The PDK used here is IHP SG13G2 with a modified .lib file: the timing, capacitance and power values were changed, while the .lef, .gds and wire RC files are unchanged. All results below are for the modified .lib, and differ from what the original PDK gives.

**config.mk**
```make
export PLATFORM = ihp-sg13g2
export DESIGN_NAME = seg_display_capture
export DESIGN_NICKNAME = d
export VERILOG_FILES = /design/src/rtl/seg_display_capture.sv
export SDC_FILE = /design/constraint.sdc
export NUM_CORES = 1
export LEC_CHECK = 0
export BUFFER_PORTS_ARGS = -buffer_cell sg13g2_buf_2
export CORE_MARGIN = 22
export CORE_UTILIZATION = 60
export CTS_CLUSTER_DIAMETER = 30
export DETAILED_ROUTE_END_ITERATION = 8
export LIB_FILES = /design/modified/sg13g2_stdcell_typ_1p20V_25C.lib
export PLACE_DENSITY = 0.83
export SYNTH_ARGS = -nofsm -noshare
export SYNTH_HDL_FRONTEND = slang
export SYNTH_SLANG_ARGS = --single-unit
```
**constraint.sdc**
```tcl
create_clock -name clk -period 11.65 [get_ports clk]
set_clock_uncertainty 0.15 [all_clocks]
set_input_delay 2.33 -clock clk [delete_from_list [all_inputs] [get_ports clk]]
set_output_delay 2.33 -clock clk [all_outputs]
set_load 0.005 [all_outputs]
```
**src/rtl/seg_display_capture.sv**
```systemverilog
// seg_display_capture: samples a multiplexed 4-digit seven-segment bus (seg/an),
// decodes each stable digit glyph back to a hex nibble, and reassembles the
// 16-bit displayed value. Optional macro DP_CAPTURE_EN captures the decimal
// points into dp; without it dp is tied to zero.
module seg_display_capture #(
  parameter int unsigned SETTLE  = 4,
  parameter int unsigned TIMEOUT = 100000
) (
  input  logic        clk,
  input  logic        reset,
  input  logic [7:0]  seg,
  input  logic [3:0]  an,
  output logic [15:0] value,
  output logic        valid,
  output logic        frame_stb,
  output logic        err,
  output logic [3:0]  dp
);

  localparam int unsigned CW = 8;
  localparam int unsigned TW = 24;

  typedef enum logic [1:0] {
    S_IDLE,
    S_SETTLE,
    S_CAPTURE,
    S_HOLD
  } state_t;

  state_t          state_q, state_d;
  logic [CW-1:0]   cnt_q, cnt_d;
  logic [7:0]      seg_s1, seg_s2, seg_p;
  logic [3:0]      an_s1, an_s2, an_p;
  logic            same_c, an_ok_c, capture_c;
  logic [TW-1:0]   tcnt;
  logic [3:0]      mask;
  logic [15:0]     slot_val;
  logic [3:0]      slot_bad;
  logic [4:0]      dec_c;

  // Glyph (active-high gfedcba) to {bad, nibble}
  function automatic logic [4:0] decode(input logic [6:0] g);
    case (g)
      7'h3F: decode = 5'h00;
      7'h06: decode = 5'h01;
      7'h5B: decode = 5'h02;
      7'h4F: decode = 5'h03;
      7'h66: decode = 5'h04;
      7'h6D: decode = 5'h05;
      7'h7D: decode = 5'h06;
      7'h07: decode = 5'h07;
      7'h7F: decode = 5'h08;
      7'h6F: decode = 5'h09;
      7'h77: decode = 5'h0A;
      7'h7C: decode = 5'h0B;
      7'h39: decode = 5'h0C;
      7'h5E: decode = 5'h0D;
      7'h79: decode = 5'h0E;
      7'h71: decode = 5'h0F;
      default: decode = 5'h10;
    endcase
  endfunction

  // Two-flop input synchronisers plus one-cycle-old sample for stability compare
  always_ff @(posedge clk or posedge reset) begin
    if (reset) begin
      seg_s1 <= 8'hFF;
      seg_s2 <= 8'hFF;
      seg_p  <= 8'hFF;
      an_s1  <= 4'hF;
      an_s2  <= 4'hF;
      an_p   <= 4'hF;
    end else begin
      seg_s1 <= seg;
      seg_s2 <= seg_s1;
      seg_p  <= seg_s2;
      an_s1  <= an;
      an_s2  <= an_s1;
      an_p   <= an_s2;
    end
  end

  assign same_c  = (seg_s2 == seg_p) && (an_s2 == an_p);
  assign an_ok_c = (an_s2 == 4'hE) || (an_s2 == 4'hD) ||
                   (an_s2 == 4'hB) || (an_s2 == 4'h7);
  // Capture decodes the last settled sample, not the live one
  assign dec_c   = decode(~seg_p[6:0]);

  // FSM state and settle counter register
  always_ff @(posedge clk or posedge reset) begin
    if (reset) begin
      state_q <= S_IDLE;
      cnt_q   <= '0;
    end else begin
      state_q <= state_d;
      cnt_q   <= cnt_d;
    end
  end

  // Next-state: settle, capture once, then hold until the bus changes
  always_comb begin
    state_d   = state_q;
    cnt_d     = cnt_q;
    capture_c = 1'b0;
    case (state_q)
      S_IDLE: begin
        if (an_ok_c) begin
          cnt_d   = CW'(1);
          state_d = S_SETTLE;
        end
      end
      S_SETTLE: begin
        if (!an_ok_c || !same_c) begin
          state_d = S_IDLE;
        end else if ((9'(cnt_q) + 9'd1) >= 9'(SETTLE)) begin
          state_d = S_CAPTURE;
        end else begin
          cnt_d = cnt_q + CW'(1);
        end
      end
      S_CAPTURE: begin
        capture_c = 1'b1;
        state_d   = S_HOLD;
      end
      S_HOLD: begin
        if (!an_ok_c || !same_c) state_d = S_IDLE;
      end
      default: state_d = S_IDLE;
    endcase
  end

`ifdef DP_CAPTURE_EN
  logic [3:0] slot_dp;
`else
  assign dp = 4'b0000;
`endif

  // Slot storage, frame assembly, timeout and output registers
  always_ff @(posedge clk or posedge reset) begin
    if (reset) begin
      tcnt      <= '0;
      mask      <= '0;
      slot_val  <= '0;
      slot_bad  <= '0;
      value     <= '0;
      valid     <= 1'b0;
      frame_stb <= 1'b0;
      err       <= 1'b0;
`ifdef DP_CAPTURE_EN
      slot_dp   <= '0;
      dp        <= '0;
`endif
    end else begin
      frame_stb <= 1'b0;
      if (tcnt != TW'(TIMEOUT)) tcnt <= tcnt + TW'(1);
      if (mask == 4'hF) begin
        value     <= slot_val;
        err       <= |slot_bad;
        valid     <= 1'b1;
        frame_stb <= 1'b1;
        mask      <= '0;
`ifdef DP_CAPTURE_EN
        dp        <= slot_dp;
`endif
      end else if ((mask != 4'h0) && (tcnt == TW'(TIMEOUT))) begin
        mask     <= '0;
        slot_val <= '0;
        slot_bad <= '0;
`ifdef DP_CAPTURE_EN
        slot_dp  <= '0;
`endif
      end
      if (capture_c) begin
        tcnt <= '0;
        for (int i = 0; i < 4; i++) begin
          if (!an_p[i]) begin
            slot_val[4*i +: 4] <= dec_c[3:0];
            slot_bad[i]        <= dec_c[4];
            mask[i]            <= 1'b1;
`ifdef DP_CAPTURE_EN
            slot_dp[i]         <= ~seg_p[7];
`endif
          end
        end
      end
    end
  end

endmodule
```
**ihp-sg13g2_excerpts/config.mk**
```make
# Excerpt of ihp-sg13g2/config.mk
# A value set with ?= is a default, which the design's own settings replace.
export DONT_USE_CELLS += \
sg13g2_lgcp_1 \
sg13g2_sighold \
sg13g2_slgcp_1 \
sg13g2_dfrbp_2
export MIN_ROUTING_LAYER    ?= Metal2
export MAX_ROUTING_LAYER    ?= Metal5
```
**ihp-sg13g2_excerpts/tech.lef**
```lef
# Excerpt of ihp-sg13g2/lef/sg13g2_tech.lef
LAYER Metal2
  TYPE ROUTING ;
  DIRECTION VERTICAL ;
  PITCH 0.48 ;
  WIDTH 0.20 ;
END Metal2
LAYER Metal3
  TYPE ROUTING ;
  DIRECTION HORIZONTAL ;
  PITCH 0.42 ;
  WIDTH 0.20 ;
END Metal3
LAYER Metal4
  TYPE ROUTING ;
  DIRECTION VERTICAL ;
  PITCH 0.48 ;
  WIDTH 0.20 ;
END Metal4
LAYER Metal5
  TYPE ROUTING ;
  DIRECTION HORIZONTAL ;
  PITCH 0.42 ;
  WIDTH 0.20 ;
END Metal5
# Excerpt of ihp-sg13g2/lef/sg13g2_stdcell.lef
SITE CoreSite
  CLASS CORE ;
  SIZE 0.48 BY 3.78 ;
END CoreSite
```
**ihp-sg13g2_excerpts/setRC.tcl**
```tcl
# Excerpt of ihp-sg13g2/setRC.tcl
# kohm/um and pF/um, for estimates until the routed wires are extracted.
set_layer_rc -layer Metal2 -resistance 2.53519E-03 -capacitance 1.69121E-04
set_layer_rc -layer Metal3 -resistance 1.54329E-03 -capacitance 1.82832E-04
set_layer_rc -layer Metal4 -resistance 6.31424E-04 -capacitance 1.66454E-04
set_layer_rc -layer Metal5 -resistance 6.84051E-04 -capacitance 8.57431E-05
set_wire_rc -signal -resistance 2.07259E-03 -capacitance 1.73072E-04
set_wire_rc -clock -resistance 2.48603E-03 -capacitance 1.44812E-04
```
**ihp-sg13g2_excerpts/modified/cells.lib**
```liberty
/* modified .lib: these are not the original PDK's values */
/* Excerpt of the modified library that the flow read. Cells: for some kinds of gate, the type with
   the most instances after synthesis of the first run. It also covers part of the worst setup path
   after synthesis of the first run. Some of that path's arcs have their delay table, with only the
   index points near the path's slews and loads. The other tables are samples, cut to their first
   index points. Other cells, attributes and tables are omitted. */
/* /design/modified/sg13g2_stdcell_typ_1p20V_25C.lib (modified) */
library (sg13g2_stdcell_typ_1p20V_25C) {
  delay_model : table_lookup;
  capacitive_load_unit (1,pf);
  leakage_power_unit : "1pW";
  time_unit : "1ns";
  voltage_unit : "1V";
  nom_voltage : 1.2;
  power_lut_template (POWER_7x7ds1) {
    variable_1 : input_transition_time;
    variable_2 : total_output_net_capacitance;
  }
  lu_table_template (TIMING_DELAY_7x7ds1) {
    variable_1 : input_net_transition;
    variable_2 : total_output_net_capacitance;
  }
  power_lut_template (passive_POWER_7x1ds1) {
    variable_1 : input_transition_time;
  }
  cell (sg13g2_a21o_1) {
    area : 12.7008;
    cell_leakage_power : 194.704;
    pin (X) {
      direction : "output";
      function : "((A1*A2)+B1)";
      max_capacitance : 0.3;
      timing () {
        related_pin : "A1";
        timing_sense : positive_unate;
        timing_type : combinational;
        cell_rise (TIMING_DELAY_7x7ds1) {
          index_1 ("0.0186, 0.0966, 0.174");
          index_2 ("0.001, 0.0234, 0.039");
          values ( \
            "0.107422, 0.201442, 0.259979", \
            "0.155135, 0.24932, 0.30783", \
            "0.188949, 0.284628, 0.343183" \
          );
        }
      }
    }
    pin (A1) {
      direction : "input";
      capacitance : 0.00277193;
      rise_capacitance : 0.00276418;
      fall_capacitance : 0.00277969;
    }
    pin (A2) {
      direction : "input";
      capacitance : 0.00286349;
      rise_capacitance : 0.00290842;
      fall_capacitance : 0.00281855;
    }
    pin (B1) {
      direction : "input";
      capacitance : 0.00268426;
      rise_capacitance : 0.00274988;
      fall_capacitance : 0.00261866;
    }
  }
  cell (sg13g2_and2_1) {
    area : 9.072;
    cell_leakage_power : 239.441;
    pin (X) {
      direction : "output";
      function : "(A*B)";
      max_capacitance : 0.3;
      timing () {
        related_pin : "A";
        timing_sense : positive_unate;
        timing_type : combinational;
        cell_rise (TIMING_DELAY_7x7ds1) {
          index_1 ("0.0186, 0.0966, 0.174");
          index_2 ("0.001, 0.0234");
          values ( \
            "0.104087, 0.212079", \
            "0.154625, 0.264145", \
            "0.187789, 0.298606" \
          );
        }
      }
    }
    pin (A) {
      direction : "input";
      capacitance : 0.00226288;
      rise_capacitance : 0.00226449;
      fall_capacitance : 0.00226126;
    }
    pin (B) {
      direction : "input";
      capacitance : 0.00225715;
      rise_capacitance : 0.00230465;
      fall_capacitance : 0.00220964;
    }
  }
  cell (sg13g2_buf_1) {
    area : 7.2576;
    cell_leakage_power : 107.007;
    pin (X) {
      direction : "output";
      function : "A";
      max_capacitance : 0.3;
      timing () {
        related_pin : "A";
        timing_sense : positive_unate;
        timing_type : combinational;
        cell_rise (TIMING_DELAY_7x7ds1) {
          index_1 ("0.0186, 0.0966");
          index_2 ("0.001, 0.0234");
          values ( \
            "0.0581501, 0.134919", \
            "0.0970799, 0.174597" \
          );
        }
      }
    }
    pin (A) {
      direction : "input";
      capacitance : 0.00217285;
      rise_capacitance : 0.00220102;
      fall_capacitance : 0.00214469;
    }
  }
  cell (sg13g2_dfrbpq_1) {
    area : 48.9888;
    cell_leakage_power : 515.621;
    pin (Q) {
      direction : "output";
      function : "IQ";
      max_capacitance : 0.3;
      timing () {
        related_pin : "CLK";
        timing_sense : non_unate;
        timing_type : rising_edge;
        cell_rise (TIMING_DELAY_7x7ds1) {
          index_1 ("0.0186, 0.0966");
          index_2 ("0.001, 0.0234");
          values ( \
            "0.24541, 0.347843", \
            "0.304396, 0.407732" \
          );
        }
      }
    }
    pin (CLK) {
      direction : "input";
      capacitance : 0.00299125;
      rise_capacitance : 0.0032069;
      fall_capacitance : 0.00273967;
      internal_power () {
        rise_power (passive_POWER_7x1ds1) {
          index_1 ("0.0186, 0.0966, 0.174");
          values ( \
            "0.00695948, 0.00671611, 0.00673275" \
          );
        }
      }
    }
    pin (D) {
      direction : "input";
      capacitance : 0.00153319;
      rise_capacitance : 0.00152229;
      fall_capacitance : 0.0015441;
    }
    pin (RESET_B) {
      direction : "input";
      capacitance : 0.00549359;
      rise_capacitance : 0.00550432;
      fall_capacitance : 0.00548465;
    }
    ff (IQ,IQN) {
      clear : "RESET_B'";
      clocked_on : "CLK";
      next_state : "D";
    }
  }
  cell (sg13g2_inv_1) {
    area : 5.4432;
    cell_leakage_power : 52.2927;
    pin (Y) {
      direction : "output";
      function : "!(A)";
      max_capacitance : 0.3;
      timing () {
        related_pin : "A";
        timing_sense : negative_unate;
        timing_type : combinational;
        cell_rise (TIMING_DELAY_7x7ds1) {
          index_1 ("0.0186, 0.0966, 0.174");
          index_2 ("0.001, 0.0234, 0.039");
          values ( \
            "0.0255002, 0.105272, 0.15889", \
            "0.0493934, 0.15795, 0.213704", \
            "0.0613295, 0.199677, 0.261934" \
          );
        }
      }
    }
    pin (A) {
      direction : "input";
      capacitance : 0.00272408;
      rise_capacitance : 0.00277324;
      fall_capacitance : 0.00267492;
    }
  }
  cell (sg13g2_mux2_1) {
    area : 18.144;
    cell_leakage_power : 226.632;
    pin (X) {
      direction : "output";
      function : "(!S*A0)+(S*A1)";
      max_capacitance : 0.3;
      timing () {
        related_pin : "A0";
        timing_sense : positive_unate;
        timing_type : combinational;
        cell_rise (TIMING_DELAY_7x7ds1) {
          index_1 ("0.0186, 0.0966");
          index_2 ("0.001, 0.0234");
          values ( \
            "0.0785401, 0.148746", \
            "0.113845, 0.184382" \
          );
        }
      }
    }
    pin (A0) {
      direction : "input";
      capacitance : 0.00272494;
      rise_capacitance : 0.00276655;
      fall_capacitance : 0.00268332;
    }
    pin (A1) {
      direction : "input";
      capacitance : 0.00282692;
      rise_capacitance : 0.00286836;
      fall_capacitance : 0.00278547;
    }
    pin (S) {
      direction : "input";
      capacitance : 0.0049493;
      rise_capacitance : 0.00499466;
      fall_capacitance : 0.00490395;
    }
  }
  cell (sg13g2_nand3_1) {
    area : 9.072;
    cell_leakage_power : 95.0314;
    pin (Y) {
      direction : "output";
      function : "!(A*B*C)";
      max_capacitance : 0.3;
      timing () {
        related_pin : "A";
        timing_sense : negative_unate;
        timing_type : combinational;
        cell_rise (TIMING_DELAY_7x7ds1) {
          index_1 ("0.0186, 0.0966, 0.174");
          index_2 ("0.001, 0.0234");
          values ( \
            "0.0376593, 0.131399", \
            "0.0724625, 0.194581", \
            "0.0897325, 0.244789" \
          );
        }
      }
      internal_power () {
        related_pin : "C";
        rise_power (POWER_7x7ds1) {
          index_1 ("0.0186, 0.0966, 0.174");
          index_2 ("0.001, 0.0234");
          values ( \
            "0.00183941, 0.00184873", \
            "0.00167336, 0.00176529", \
            "0.0017202, 0.00172117" \
          );
        }
      }
    }
    pin (A) {
      direction : "input";
      capacitance : 0.0025342;
      rise_capacitance : 0.00256585;
      fall_capacitance : 0.00250254;
    }
    pin (B) {
      direction : "input";
      capacitance : 0.00264835;
      rise_capacitance : 0.00274112;
      fall_capacitance : 0.00255558;
    }
    pin (C) {
      direction : "input";
      capacitance : 0.00262167;
      rise_capacitance : 0.00272822;
      fall_capacitance : 0.00251512;
    }
  }
  cell (sg13g2_nor2_1) {
    area : 7.2576;
    cell_leakage_power : 123.556;
    pin (Y) {
      direction : "output";
      function : "!(A+B)";
      max_capacitance : 0.3;
      timing () {
        related_pin : "A";
        timing_sense : negative_unate;
        timing_type : combinational;
        cell_rise (TIMING_DELAY_7x7ds1) {
          index_1 ("0.0186, 0.0966");
          index_2 ("0.001, 0.0234, 0.039");
          values ( \
            "0.0419479, 0.172917, 0.262696", \
            "0.0656106, 0.20404, 0.294121" \
          );
        }
      }
    }
    pin (A) {
      direction : "input";
      capacitance : 0.00310149;
      rise_capacitance : 0.00307242;
      fall_capacitance : 0.00313056;
    }
    pin (B) {
      direction : "input";
      capacitance : 0.00297744;
      rise_capacitance : 0.00305263;
      fall_capacitance : 0.00290225;
    }
  }
  cell (sg13g2_o21ai_1) {
    area : 9.072;
    cell_leakage_power : 184.894;
    pin (Y) {
      direction : "output";
      function : "!((A1+A2)*B1)";
      max_capacitance : 0.3;
      timing () {
        related_pin : "A1";
        timing_sense : negative_unate;
        timing_type : combinational;
        cell_rise (TIMING_DELAY_7x7ds1) {
          index_1 ("0.0186, 0.0966, 0.174");
          index_2 ("0.001, 0.0234");
          values ( \
            "0.0969202, 0.324259", \
            "0.138255, 0.371246", \
            "0.165132, 0.411459" \
          );
        }
      }
    }
    pin (A1) {
      direction : "input";
      capacitance : 0.00310183;
      rise_capacitance : 0.00318705;
      fall_capacitance : 0.00301661;
    }
    pin (A2) {
      direction : "input";
      capacitance : 0.00307335;
      rise_capacitance : 0.00324534;
      fall_capacitance : 0.00290137;
    }
    pin (B1) {
      direction : "input";
      capacitance : 0.00295286;
      rise_capacitance : 0.00303565;
      fall_capacitance : 0.00287007;
    }
  }
  cell (sg13g2_or2_1) {
    area : 9.072;
    cell_leakage_power : 139.023;
    pin (X) {
      direction : "output";
      function : "(A+B)";
      max_capacitance : 0.3;
      timing () {
        related_pin : "A";
        timing_sense : positive_unate;
        timing_type : combinational;
        cell_rise (TIMING_DELAY_7x7ds1) {
          index_1 ("0.0186, 0.0966");
          index_2 ("0.001, 0.0234, 0.039");
          values ( \
            "0.05073, 0.110107, 0.149197", \
            "0.0841774, 0.144025, 0.183163" \
          );
        }
      }
    }
    pin (A) {
      direction : "input";
      capacitance : 0.00306125;
      rise_capacitance : 0.00304953;
      fall_capacitance : 0.00307296;
    }
    pin (B) {
      direction : "input";
      capacitance : 0.00284843;
      rise_capacitance : 0.00291271;
      fall_capacitance : 0.00278413;
    }
  }
  cell (sg13g2_tielo) {
    area : 7.2576;
    cell_leakage_power : 100.656;
    pin (L_LO) {
      direction : "output";
      function : "0";
    }
  }
  cell (sg13g2_xnor2_1) {
    area : 14.5152;
    cell_leakage_power : 204.505;
    pin (Y) {
      direction : "output";
      function : "!(A^B)";
      max_capacitance : 0.3;
      timing () {
        related_pin : "A";
        timing_sense : non_unate;
        timing_type : combinational;
        cell_rise (TIMING_DELAY_7x7ds1) {
          index_1 ("0.0186, 0.0966, 0.174");
          index_2 ("0.001, 0.0234");
          values ( \
            "0.0516763, 0.177094", \
            "0.0778409, 0.207654", \
            "0.0940948, 0.234049" \
          );
        }
      }
      internal_power () {
        related_pin : "B";
        rise_power (POWER_7x7ds1) {
          index_1 ("0.0186, 0.0966, 0.174");
          index_2 ("0.001, 0.0234, 0.039");
          values ( \
            "0.00429552, 0.00427766, 0.00418021", \
            "0.00411343, 0.00419856, 0.00417788", \
            "0.00411645, 0.00420609, 0.0041764" \
          );
        }
      }
    }
    pin (A) {
      direction : "input";
      capacitance : 0.00466609;
      rise_capacitance : 0.00469363;
      fall_capacitance : 0.00463854;
    }
    pin (B) {
      direction : "input";
      capacitance : 0.0042233;
      rise_capacitance : 0.00424098;
      fall_capacitance : 0.00420562;
    }
  }
}
```
(results with the modified .lib)
Word-level counts from Yosys, hierarchy flattened. Index checks and enable logic that the tools add are counted.

RAM bits: 0. ROM bits: 0. Output and inout bits: 23. Flip-flop bits (word level): 113. Memories kept: 0. Logic and storage cells: 104. Bits in latches: 0.

Equality and inequality tests: 33. $add $sub $neg: 3. $lt $le $gt $ge: 1. Divide/modulo/power cells: 0. Multipliers: 0. Mux-type cells: 35. Shifts and indexed selects: 0. Reductions and logical operators: 15. Bitwise operators: 1.

Operator list (number): $eq 7x7->1 const B (12); $pmux 5 s16 (1); $mux 16 (3); $mux 24 (2); $mux 4 (10); $add 24x1->24 const B (1); $eq 24x17->1 const B (1); $mux 8 (3); $ne 24x17->1 const B (1); $eq 4x4->1 const B (4); $pmux 8 s2 (1); $eq 7x3->1 const B (2); $eq 7x6->1 const B (2); $mux 1 (10); $add 8x1->9 const B (1); $ge 9x3->1 const B (1); $add 8x1->8 const B (1); $eq 8x8->1 (1); $mux 2 (4); $ne 2x2->1 const B (4); $pmux 2 s4 (1); $not 7->7 (1); $eq 2x2->1 const B (2); $eq 4x3->1 const B (1); other kinds (12) (18).

Depth between registers and ports, before layout. Gate-level depths: netlist of the first run.

Depth after elaboration: 8. Mapped depth: 7. Depth with buffers taken out: 6.

Worst setup path before layout of the first run. No wires, ideal clock.

Kind: register to output. Start point: register value[0]. End point: output port value[0]. Cell stages (with the launch flop): 1. Arrival time: 263 ps. Slack: 8907 ps. Cell sequence: dfrbpq_1.

RTL lines: start, declared (RTL line 13) `output logic [15:0] value,`; start signal, assigned (RTL line 157) `value <= slot_val;`.

No word-level cell between the ends.

The excerpt's cells in the synthesized netlist of the first run.
Cells by type: dfrbpq_1 (number 113, total area 5535.7 um2); nand3_1 (number 34, total area 308.4 um2); nor2_1 (number 29, total area 210.5 um2); o21ai_1 (number 28, total area 254.0 um2); inv_1 (number 24, total area 130.6 um2); xnor2_1 (number 23, total area 333.8 um2); mux2_1 (number 17, total area 308.4 um2); buf_1 (number 13, total area 94.3 um2); and2_1 (number 10, total area 90.7 um2); a21o_1 (number 7, total area 88.9 um2); or2_1 (number 7, total area 63.5 um2); tielo (number 1, total area 7.3 um2); other types (20) (number 126, total area 1324.4 um2); all cells (number 432, total area 8750.8 um2).

Cell delays on the worst setup path before layout of the first run. No wires, ideal clock.

Kind: register to output. Clock arrival at the launching flip-flop: 0.0000 ns.

Arc by arc: dfrbpq_1 (pins CLK->Q, edges rise->rise, input slew 0.0000 ns, fanout 2, output load 0.0079 pF, arc delay 0.2627 ns).

Arrival time: 0.2627 ns. Required time: 9.1700 ns. Slack: 8.9073 ns.

(results with the modified .lib)
==> reports/metrics.cfg, run 1 <==
[status]
outcome=finished, violations left
violations=fanout limit

[setup_path]
start_kind=input pin
endpoint_kind=asynchronous set/reset pin
crit_arrival_ns=3.79
cp_max_fo=8
cp.required_ns=11.69
crit_type=in2async

[synthesis]
synth_ff_type=dfrbpq_1
synth_cells=432
ys_seq_area_share_pct=63.3
synthesis.area_mm2=0.00875
synth_cell_type_count=32
synth_comb_area_leader=simple AND/OR/NAND/NOR gates
avgSynthCellArea_um2=20.3
synth_xor_area_share_pct=6.30
yosys.area_share.simple_pct=18.4
synth_seq_cells=113
synthMuxAreaShare_pct=3.52
yosys_warnings=1
synth_compound_area_share_pct=5.12

[timing]
final.period_utilization_pct=32.2
tightestPinTransition_ns=0.531
drv_fanout=1
fmax_ghz=0.267
setup_viol=0
grt_setup_unrepaired=no
slew_viol_final=0
min_period_ns=3.75
relSlewSlack_pct=78.8
final_hold_viol_count=0
setup_tns_ns=0

[route]
wl_per_cell_um=24.1
antenna_left=0
wl_metal2_um=7230
vias_per_cell=6.13
firstDrtPassIters=4
metal3_length_um=5810
wl_metal4_um=195
num_vias=3363
drtIter0Drc=194
drt-total-wl_um=13200
drc=0

[power]
leakage_uw=0.478
power.density_mw_per_mm2=62.2
total_power_uw=629
vdd_ir_drop_max_v=0.00149

[clock_network]
clockRootBuffer=buf_4
cts_tree=built
clock_latency_ns=0.50
h-tree-depth=5
post_cts_resized=0
cts_buffer_depth=3
clkTransAtPathRegs_ns=0.05
cts.sinks=113
post-cts-setup-buffers=0
numCtsBuffers=49
hold_buffers=0

[floorplan]
row_count=31
core_mm2=0.0141
nWellTaps=0
fp.dieH_um=165
die_w_um=165
ios=37
dieArea_mm2=0.0271
initial_core_util_pct=62.0

[placed_design]
place.gp.congestion=0.493
hpwl_um=9150
placement.io_buffers=32

[cells_and_area]
layout_common_cells=dfrbpq_1 (113), inv_1 (39), buf_1 (37), nand3_1 (34), buf_4 (33)
n_antenna_cell=0
nets=550
final_common_cell=dfrbpq_1
drive_gt1_share_pct=15.3
synthToLayoutAreaGrowth_pct=15.5

[global_routing]
grt_max_degree=17
grt_pass1_vias=3423
grt_pass1_wl_um=21800
overflow=0
grt_usage_pct=6.98
antenna_found_initial=0

[run]
cap_violations=0

[min_path]
hold_path_class=reg2reg

## layout make-up
class,count,area [um^2]
Timing Repair Buffer,69,559
Inverter,24,131
Clock inverter,15,81.6
Fill cell,579,4010
Sequential cell,113,5540
Tie cell,4,29.0
Clock buffer,49,856
Multi-Input combinational cell,275,2920
## through the flow
step	area [um^2]	setup slack [ns]	hold WS (ns)	instances	util, %
after floorplan	8770	6.01	0.143	435	-
after global placement	9170	7.47	0.144	485	65.0
after detailed placement	9170	7.41	0.144	485	65.0
after CTS	10100	7.89	0.151	549	71.6
after global routing	10100	7.80	0.155	549	71.6
final	10100	7.90	0.150	549	71.6
## final timing paths
kind / start / end / slack (ns) / depth (start not counted)
min in group asynchronous: reset / an_s2[0]$_DFF_PP1_ / 2.14 / 2
min reg2reg: seg_s1[2]$_DFF_PP1_ / seg_s2[2]$_DFF_PP1_ / 0.15 / 0
max in group clk: value[11]$_DFFE_PP0P_ / value[11] / 8.23 / 1
min: seg_s1[2]$_DFF_PP1_ / seg_s2[2]$_DFF_PP1_ / 0.15 / 0
max reg2reg: tcnt[2]$_DFFE_PP0P_ / tcnt[22]$_DFFE_PP0P_ / 9.47 / 5
max: reset / value[5]$_DFFE_PP0P_ / 7.90 / 7
## cell usage after synthesis, types with 2 or more instances
| library cell | instances | area, um^2 |
|---|---|---|
| nor3_1 | 7 | 63.5 |
| nand2_1 | 28 | 203 |
| nor4_1 | 11 | 120 |
| or2_1 | 7 | 63.5 |
| nand4_1 | 12 | 131 |
| and2_1 | 10 | 90.7 |
| o21ai_1 | 28 | 254 |
| nand2b_1 | 7 | 63.5 |
| and4_1 | 4 | 58.1 |
| nor2_1 | 29 | 210 |
| nand3b_1 | 5 | 63.5 |
| and3_1 | 3 | 38.1 |
| xnor2_1 | 23 | 334 |
| buf_4 | 2 | 29.0 |
| mux2_1 | 17 | 308 |
| xor2_1 | 15 | 218 |
| nand3_1 | 34 | 308 |
| a221oi_1 | 2 | 29.0 |
| nor2b_1 | 13 | 118 |
| buf_1 | 13 | 94.3 |
| a22oi_1 | 2 | 21.7 |
| a21oi_1 | 6 | 54.4 |
| buf_2 | 4 | 36.3 |
| a21o_1 | 7 | 88.9 |
| inv_1 | 24 | 131 |
| dfrbpq_1 | 113 | 5540 |
## power breakdown
part | total [uW] | switching, uW | internal (uW)
Sequential | 333 | 2.65 | 330
Combinational | 16.8 | 11.9 | 4.90
Clock | 280 | 123 | 157
## worst max-delay path, stage by stage
cell	delay, ns
buf_2	0.07
inv_1	0.15
buf_1	0.22
buf_1	0.23
buf_1	0.23
buf_1	0.25
buf_1	0.31
## registers in the layout (all words and copies together), names as in the netlist, 2 cells and up
name / cells
mask: 4
an_s2: 4
seg_s2: 8
cnt_q: 8
seg_s1: 8
slot_val: 16
slot_bad: 4
tcnt: 24
state_q: 2
value: 16
an_p: 4
seg_p: 8
an_s1: 4
## metal layers
layer   up-vias  GRT usage, %  part of all wire, %
Metal1     1778             -                    -
Metal5        -             0                    0
Metal4        0             0                  1.5
Metal3       49          10.6                   44
Metal2     1536          18.2                   55
## logic make-up (layout without fill, tap and decap cells)
| kind of cell | Yosys count | in the layout |
|---|---|---|
| AOI/OAI and AO/OA | 45 | 45 |
| other | 1 | 4 |
| DFF | 113 | 113 |
| and+or+nand+nor | 175 | 175 |
| buffers and inverters | 43 | 157 |
| muxes | 17 | 17 |
| xor gates and xnor gates | 38 | 38 |
No activity file was read; power rests on OpenSTA's default activity.
==> run 2: changes to the inputs <==
--- a/config.mk
+++ b/config.mk
@@ -7,11 +7,11 @@
 export LEC_CHECK = 0
 export BUFFER_PORTS_ARGS = -buffer_cell sg13g2_buf_2
 export CORE_MARGIN = 22
-export CORE_UTILIZATION = 60
+export CORE_UTILIZATION = 53
 export CTS_CLUSTER_DIAMETER = 30
 export DETAILED_ROUTE_END_ITERATION = 8
 export LIB_FILES = /design/modified/sg13g2_stdcell_typ_1p20V_25C.lib
-export PLACE_DENSITY = 0.83
+export PLACE_DENSITY = 0.78
 export SYNTH_ARGS = -nofsm -noshare
 export SYNTH_HDL_FRONTEND = slang
 export SYNTH_SLANG_ARGS = --single-unit
==> constraint.sdc (replaced) <==
create_clock -name clk -period 3.4 [get_ports clk]
set_clock_uncertainty 0.15 [all_clocks]
set_input_delay 0.68 -clock clk [delete_from_list [all_inputs] [get_ports clk]]
set_output_delay 0.68 -clock clk [all_outputs]
set_load 0.005 [all_outputs]
(results with the modified .lib)
==> reports/metrics.cfg, run 2 (synthesized netlist as in run 1, its figures left out) <==
[status]
violations=fanout limit
outcome=finished, violations left

[floorplan]
dieArea_mm2=0.0298
ios=37
initial_core_util_pct=54.7
row_count=33
nWellTaps=0
core_mm2=0.0160
die_w_um=172
fp.dieH_um=172

[cells_and_area]
largest-register=tcnt
largest_register_ffs=24
drive_gt1_share_pct=15.5
n_antenna_cell=0
layout_common_cells=dfrbpq_1 (113), inv_1 (38), buf_1 (38), nand3_1 (34), buf_4 (33)
top_regs=tcnt (24), slot_val (16), value (16)
final_common_cell=dfrbpq_1
synthToLayoutAreaGrowth_pct=15.6
nets=551

[clock_network]
cts_tree=built
post-cts-setup-buffers=0
clock_latency_ns=0.50
numCtsBuffers=49
clkTransAtPathRegs_ns=0.04
hold_buffers=0
cts.sinks=113
clockRootBuffer=buf_4
post_cts_resized=0
h-tree-depth=5
cts_buffer_depth=3

[timing]
final_hold_viol_count=0
setup_viol=0
relSlewSlack_pct=79.5
tightestPinTransition_ns=0.515
drv_fanout=1
holdWs_ns=0.160
setup_tns_ns=0
slew_viol_final=0
grt_setup_unrepaired=no
final.period_utilization_pct=65.8
min_period_ns=2.24
fmax_ghz=0.447

[global_routing]
grt_max_degree=17
antenna_found_initial=0
grt_pass1_wl_um=21600
overflow=0
grt_usage_pct=6.43
grt_pass1_vias=3458

[route]
vias_per_cell=6.13
wl_metal4_um=240
drtIter0Drc=183
antenna_left=0
wl_metal2_um=7200
wl_per_cell_um=24.1
drt-total-wl_um=13300
metal3_length_um=5830
firstDrtPassIters=4
num_vias=3369
drc=0

[power]
seqPwrFrac_pct=53.1
total_power_uw=2150
power.density_mw_per_mm2=212
vdd_ir_drop_max_v=0.00278
p_int_uw=1690
power_switching_uw=461
clkPwrFrac_pct=44.2
swShare_pct=21.5
combPwrFrac_pct=2.7
leakage_uw=0.666

[placed_design]
hpwl_um=9670
place.gp.congestion=0.501
placement.io_buffers=32

[setup_path]
start_kind=flip-flop
critical-path-max-stage-delay_ns=0.42
path_buf_inv=3
crit_chain=nand4_1, inv_1, or2_1, or4_1, buf_1, buf_1, nand3_1, o21ai_1
endpoint_kind=flip-flop
cp.required_ns=3.51
cp_max_fo=8
crit_arrival_ns=2.34
crit_top_cell=buf_1
crit_type=reg2reg
slowest_stage=nand4_1
cp_top_family=simple AND/OR/NAND/NOR gates

[min_path]
hold_path_class=reg2reg

[run]
cap_violations=0

## run 2: cell types whose count changed in the layout (fill, tap and decap cells not counted)
cell	change
inv_2	+1
buf_1	+1
inv_1	-1
## run 2: power groups by stage
stage / sequential [uW] / combinational, uW / clock (uW)
finish: 1140 / 58.8 / 949
global route: 1140 / 65.9 / 1040
CTS: 1140 / 58.4 / 961
detailed placement: 1150 / 57.9 / 0
global placement: 1150 / 56.0 / 0
floorplan: 1150 / 41.0 / 0
## run 2: cell type report
cell class / instances / area [um^2]
Sequential cell: 113 / 5540
Inverter: 24 / 132
Multi-Input combinational cell: 275 / 2920
Tie cell: 4 / 29.0
Clock inverter: 15 / 81.6
Fill cell: 766 / 5870
Clock buffer: 49 / 856
Timing Repair Buffer: 70 / 566
## run 2: worst register-to-register path, delay by kind of cell, from the launching register on
kind	cells	stage delay [ns]
DFF	1	0.32
AOI/OAI and AO/OA	1	0.09
buffers and inverters	3	0.60
and+or+nand+nor	4	0.84
## run 2: worst paths after layout
| kind | to | startpoint | cells after the start | slack [ns] |
|---|---|---|---|---|
| worst max-delay path | slot_val[1]$_DFF_PP0_ | mask[0]$_DFF_PP0_ | 8 | 1.16 |
| max in group asynchronous | slot_val[1]$_DFF_PP0_ | reset | 5 | 1.85 |
| worst max register to register | slot_val[1]$_DFF_PP0_ | mask[0]$_DFF_PP0_ | 8 | 1.16 |
| worst min-delay path | seg_s2[4]$_DFF_PP1_ | seg_s1[4]$_DFF_PP1_ | 0 | 0.16 |
| worst min register to register | seg_s2[4]$_DFF_PP1_ | seg_s1[4]$_DFF_PP1_ | 0 | 0.16 |
| min in group asynchronous | tcnt[12]$_DFFE_PP0P_ | reset | 3 | 0.60 |
## run 2: metrics by stage
stage                     std cells  util (%)  setup slack [ns]  area (um^2)
after global placement          486      57.4              1.37         9180
after floorplan                 435         -             0.789         8770
after CTS                       550      63.3              1.17        10100
after detailed placement        486      57.4              1.20         9180
after global routing            550      63.3             0.932        10100
final                           550      63.3              1.16        10100
## run 2: layer usage
metal / up-vias / share of wire [%] / global-route usage (%)
Metal5: - / 0.068 / 0
Metal4: 4 / 1.8 / 0
Metal3: 57 / 44 / 9.78
Metal2: 1527 / 54 / 16.8
Metal1: 1781 / - / -
==> run 3: changes to the inputs <==
--- a/config.mk
+++ b/config.mk
@@ -5,13 +5,14 @@
 export SDC_FILE = /design/constraint.sdc
 export NUM_CORES = 1
 export LEC_CHECK = 0
+export ABC_AREA = 1
 export BUFFER_PORTS_ARGS = -buffer_cell sg13g2_buf_2
 export CORE_MARGIN = 22
-export CORE_UTILIZATION = 53
+export CORE_UTILIZATION = 59
 export CTS_CLUSTER_DIAMETER = 30
 export DETAILED_ROUTE_END_ITERATION = 8
 export LIB_FILES = /design/modified/sg13g2_stdcell_typ_1p20V_25C.lib
-export PLACE_DENSITY = 0.78
+export PLACE_DENSITY = 0.82
 export SYNTH_ARGS = -nofsm -noshare
 export SYNTH_HDL_FRONTEND = slang
 export SYNTH_SLANG_ARGS = --single-unit
==> constraint.sdc (replaced) <==
create_clock -name clk -period 2.2 [get_ports clk]
set_clock_uncertainty 0.15 [all_clocks]
set_input_delay 0.44 -clock clk [delete_from_list [all_inputs] [get_ports clk]]
set_output_delay 0.44 -clock clk [all_outputs]
set_load 0.005 [all_outputs]
(results with the modified .lib)
==> reports/metrics.cfg, run 3 <==
[floorplan]
dieArea_mm2=0.0281
initial_core_util_pct=60.5
nWellTaps=0
fp.dieH_um=168
core_mm2=0.0149
ios=37
row_count=32
die_w_um=168

[global_routing]
grt_usage_pct=6.86
antenna_found_initial=0
overflow=0
grt_pass1_vias=3789
grt_max_degree=17
grt_pass1_wl_um=22900

[route]
wl_per_cell_um=20.3
firstDrtPassIters=4
drc=0
antenna_left=0
vias_per_cell=5.51
num_vias=3697
drtIter0Drc=189
drt-total-wl_um=13600

[cells_and_area]
largest_register_ffs=24
nets=672
largest-register=tcnt
top_regs=tcnt (24), slot_val (16), value (16)
layout_common_cells=nor2_1 (116), dfrbpq_1 (113), inv_1 (109), nor3_1 (45), buf_2 (35)
n_antenna_cell=0
final_common_cell=nor2_1
drive_gt1_share_pct=16.1
instances_no_fill=671
fill_cells=639
synthToLayoutAreaGrowth_pct=17.4

[setup_path]
start_kind=flip-flop
endpoint_kind=flip-flop
reg2regPathDepth=8
cp.required_ns=2.37
crit_type=reg2reg
crit_arrival_ns=2.17
endpoint=slot_val[8]$_DFF_PP0_
r2r-end=slot_val[8]$_DFF_PP0_
cp_max_fo=8
startpoint=tcnt[19]$_DFFE_PP0P_
r2r_slack_ns=0.20
timing.rr.start=tcnt[19]$_DFFE_PP0P_

[power]
p_int_uw=3140
vdd_ir_drop_max_v=0.0148
power.density_mw_per_mm2=409
power_switching_uw=1200
seqPwrFrac_pct=50.6
combPwrFrac_pct=15.7
clkPwrFrac_pct=33.7
swShare_pct=27.7
leakage_uw=0.508

[synthesis]
synth_ff_type=dfrbpq_1
synth_cells=543
synthesis.area_mm2=0.00903
ys_top_cells_by_area=dfrbpq_1 (61%), nor2_1 (9.3%), inv_1 (5.7%)
yosysMostFrequentCell=nor2_1
ys_seq_area_share_pct=61.3
yosysTopAreaCell=dfrbpq_1
synth_cell_type_count=26
synth_commonest_cells=nor2_1 (116), dfrbpq_1 (113), inv_1 (95)
yosys_warnings=1
avgSynthCellArea_um2=16.6
synth_seq_cells=113
netlist.area_leader.share_pct=61.3

[clock_network]
post-cts-setup-buffers=0
cts_buffer_depth=3
numCtsBuffers=49
clock_latency_ns=0.49
post_cts_resized=0
h-tree-depth=5
clkTransAtPathRegs_ns=0.04
cts_tree=built
clockRootBuffer=buf_4
cts.sinks=113

[placed_design]
place.gp.congestion=0.502
hpwl_um=9690
place_inst=595
placement.io_buffers=32

[timing]
holdWs_ns=0.157
final.period_utilization_pct=91.1
min_period_ns=2.00
slew_viol_final=0
setup_tns_ns=0
drv_fanout=1
fmax_ghz=0.499
tightestPinTransition_ns=0.404
relSlewSlack_pct=83.9
setup_viol=0
final_hold_viol_count=0
grt_setup_unrepaired=no

[status]
outcome=finished, violations left
violations=fanout limit

[run]
cap_violations=0

[min_path]
hold_path_class=reg2reg

[run 3: kinds of logic (layout without fill, tap and decap cells)]
logic type                count (synthesis)  count (layout)  synth area share, %
other                                     1               4               0.0803
xor gates and xnor gates                 16              16                 2.57
buffers and inverters                   112             237                 7.15
DFF                                     113             113                 61.3
AOI/OAI and AO/OA                        30              30                 3.01
and+or+nand+nor                         271             271                 25.9
[run 3: cell type report]
| type | instances | area [um^2] | area share [%] |
|---|---|---|---|
| Clock inverter | 15 | 81.6 | 0.770 |
| Inverter | 96 | 530 | 4.99 |
| Sequential cell | 113 | 5540 | 52.2 |
| Timing Repair Buffer | 77 | 731 | 6.89 |
| Multi-Input combinational cell | 317 | 2840 | 26.8 |
| Tie cell | 4 | 29.0 | 0.274 |
| Clock buffer | 49 | 856 | 8.07 |
[run 3: how the worst min path moves through the flow]
stage	start	end	slack, ns	cells past startpoint
5_1_grt	an_s1[0]$_DFF_PP1_	an_s2[0]$_DFF_PP1_	0.16	0
3_3_place_gp	an_s1[3]$_DFF_PP1_	an_s2[3]$_DFF_PP1_	0.15	0
4_1_cts	seg_s1[1]$_DFF_PP1_	seg_s2[1]$_DFF_PP1_	0.16	0
2_1_floorplan	an_s1[0]$_DFF_PP1_	an_s2[0]$_DFF_PP1_	0.14	0
3_5_place_dp	an_s1[0]$_DFF_PP1_	an_s2[0]$_DFF_PP1_	0.14	0
6_report	seg_s1[1]$_DFF_PP1_	seg_s2[1]$_DFF_PP1_	0.16	0
[run 3: per-stage QoR]
step                      worst slack (ns)  power (uW)  util [%]  area [um^2]
after global placement               0.395        2840      63.5         9470
after floorplan                      0.555        2600         -         9060
after CTS                            0.254        4370      71.1        10600
after detailed placement             0.257        2890      63.5         9470
final                                0.196        4340      71.1        10600
after global routing                 0.101        4610      71.1        10600
[run 3: layer usage]
metal	global-route usage, %	up-vias	wire, um
Metal1	-	2014	-
Metal2	19.0	1629	8130
Metal3	9.60	54	5220
Metal4	0	0	266
Metal5	0	-	0
[run 3: power groups by stage]
stage	clock network, uW	logic [uW]	registers (uW)
after global routing	1590	791	2230
after detailed placement	0	671	2220
after global placement	0	637	2210
after floorplan	0	408	2200
after CTS	1480	695	2200
final	1460	683	2200
[run 3: worst max-delay path, stage by stage (launching register included)]
cell and delay (ns):
dfrbpq_1 0.35, nor4_1 0.21, and2_1 0.24, nand3_1 0.16, nor3_2 0.28, buf_1 0.24, nor3_1 0.07, nor2_1 0.08
inv_1 0.05
[run 3: timing repair]
item / 4_1_cts / 5_1_grt
setup endpoints to repair: 0 / 0
endpoints found under the hold margin: 12 / 0
hold buffers: 12 / 0
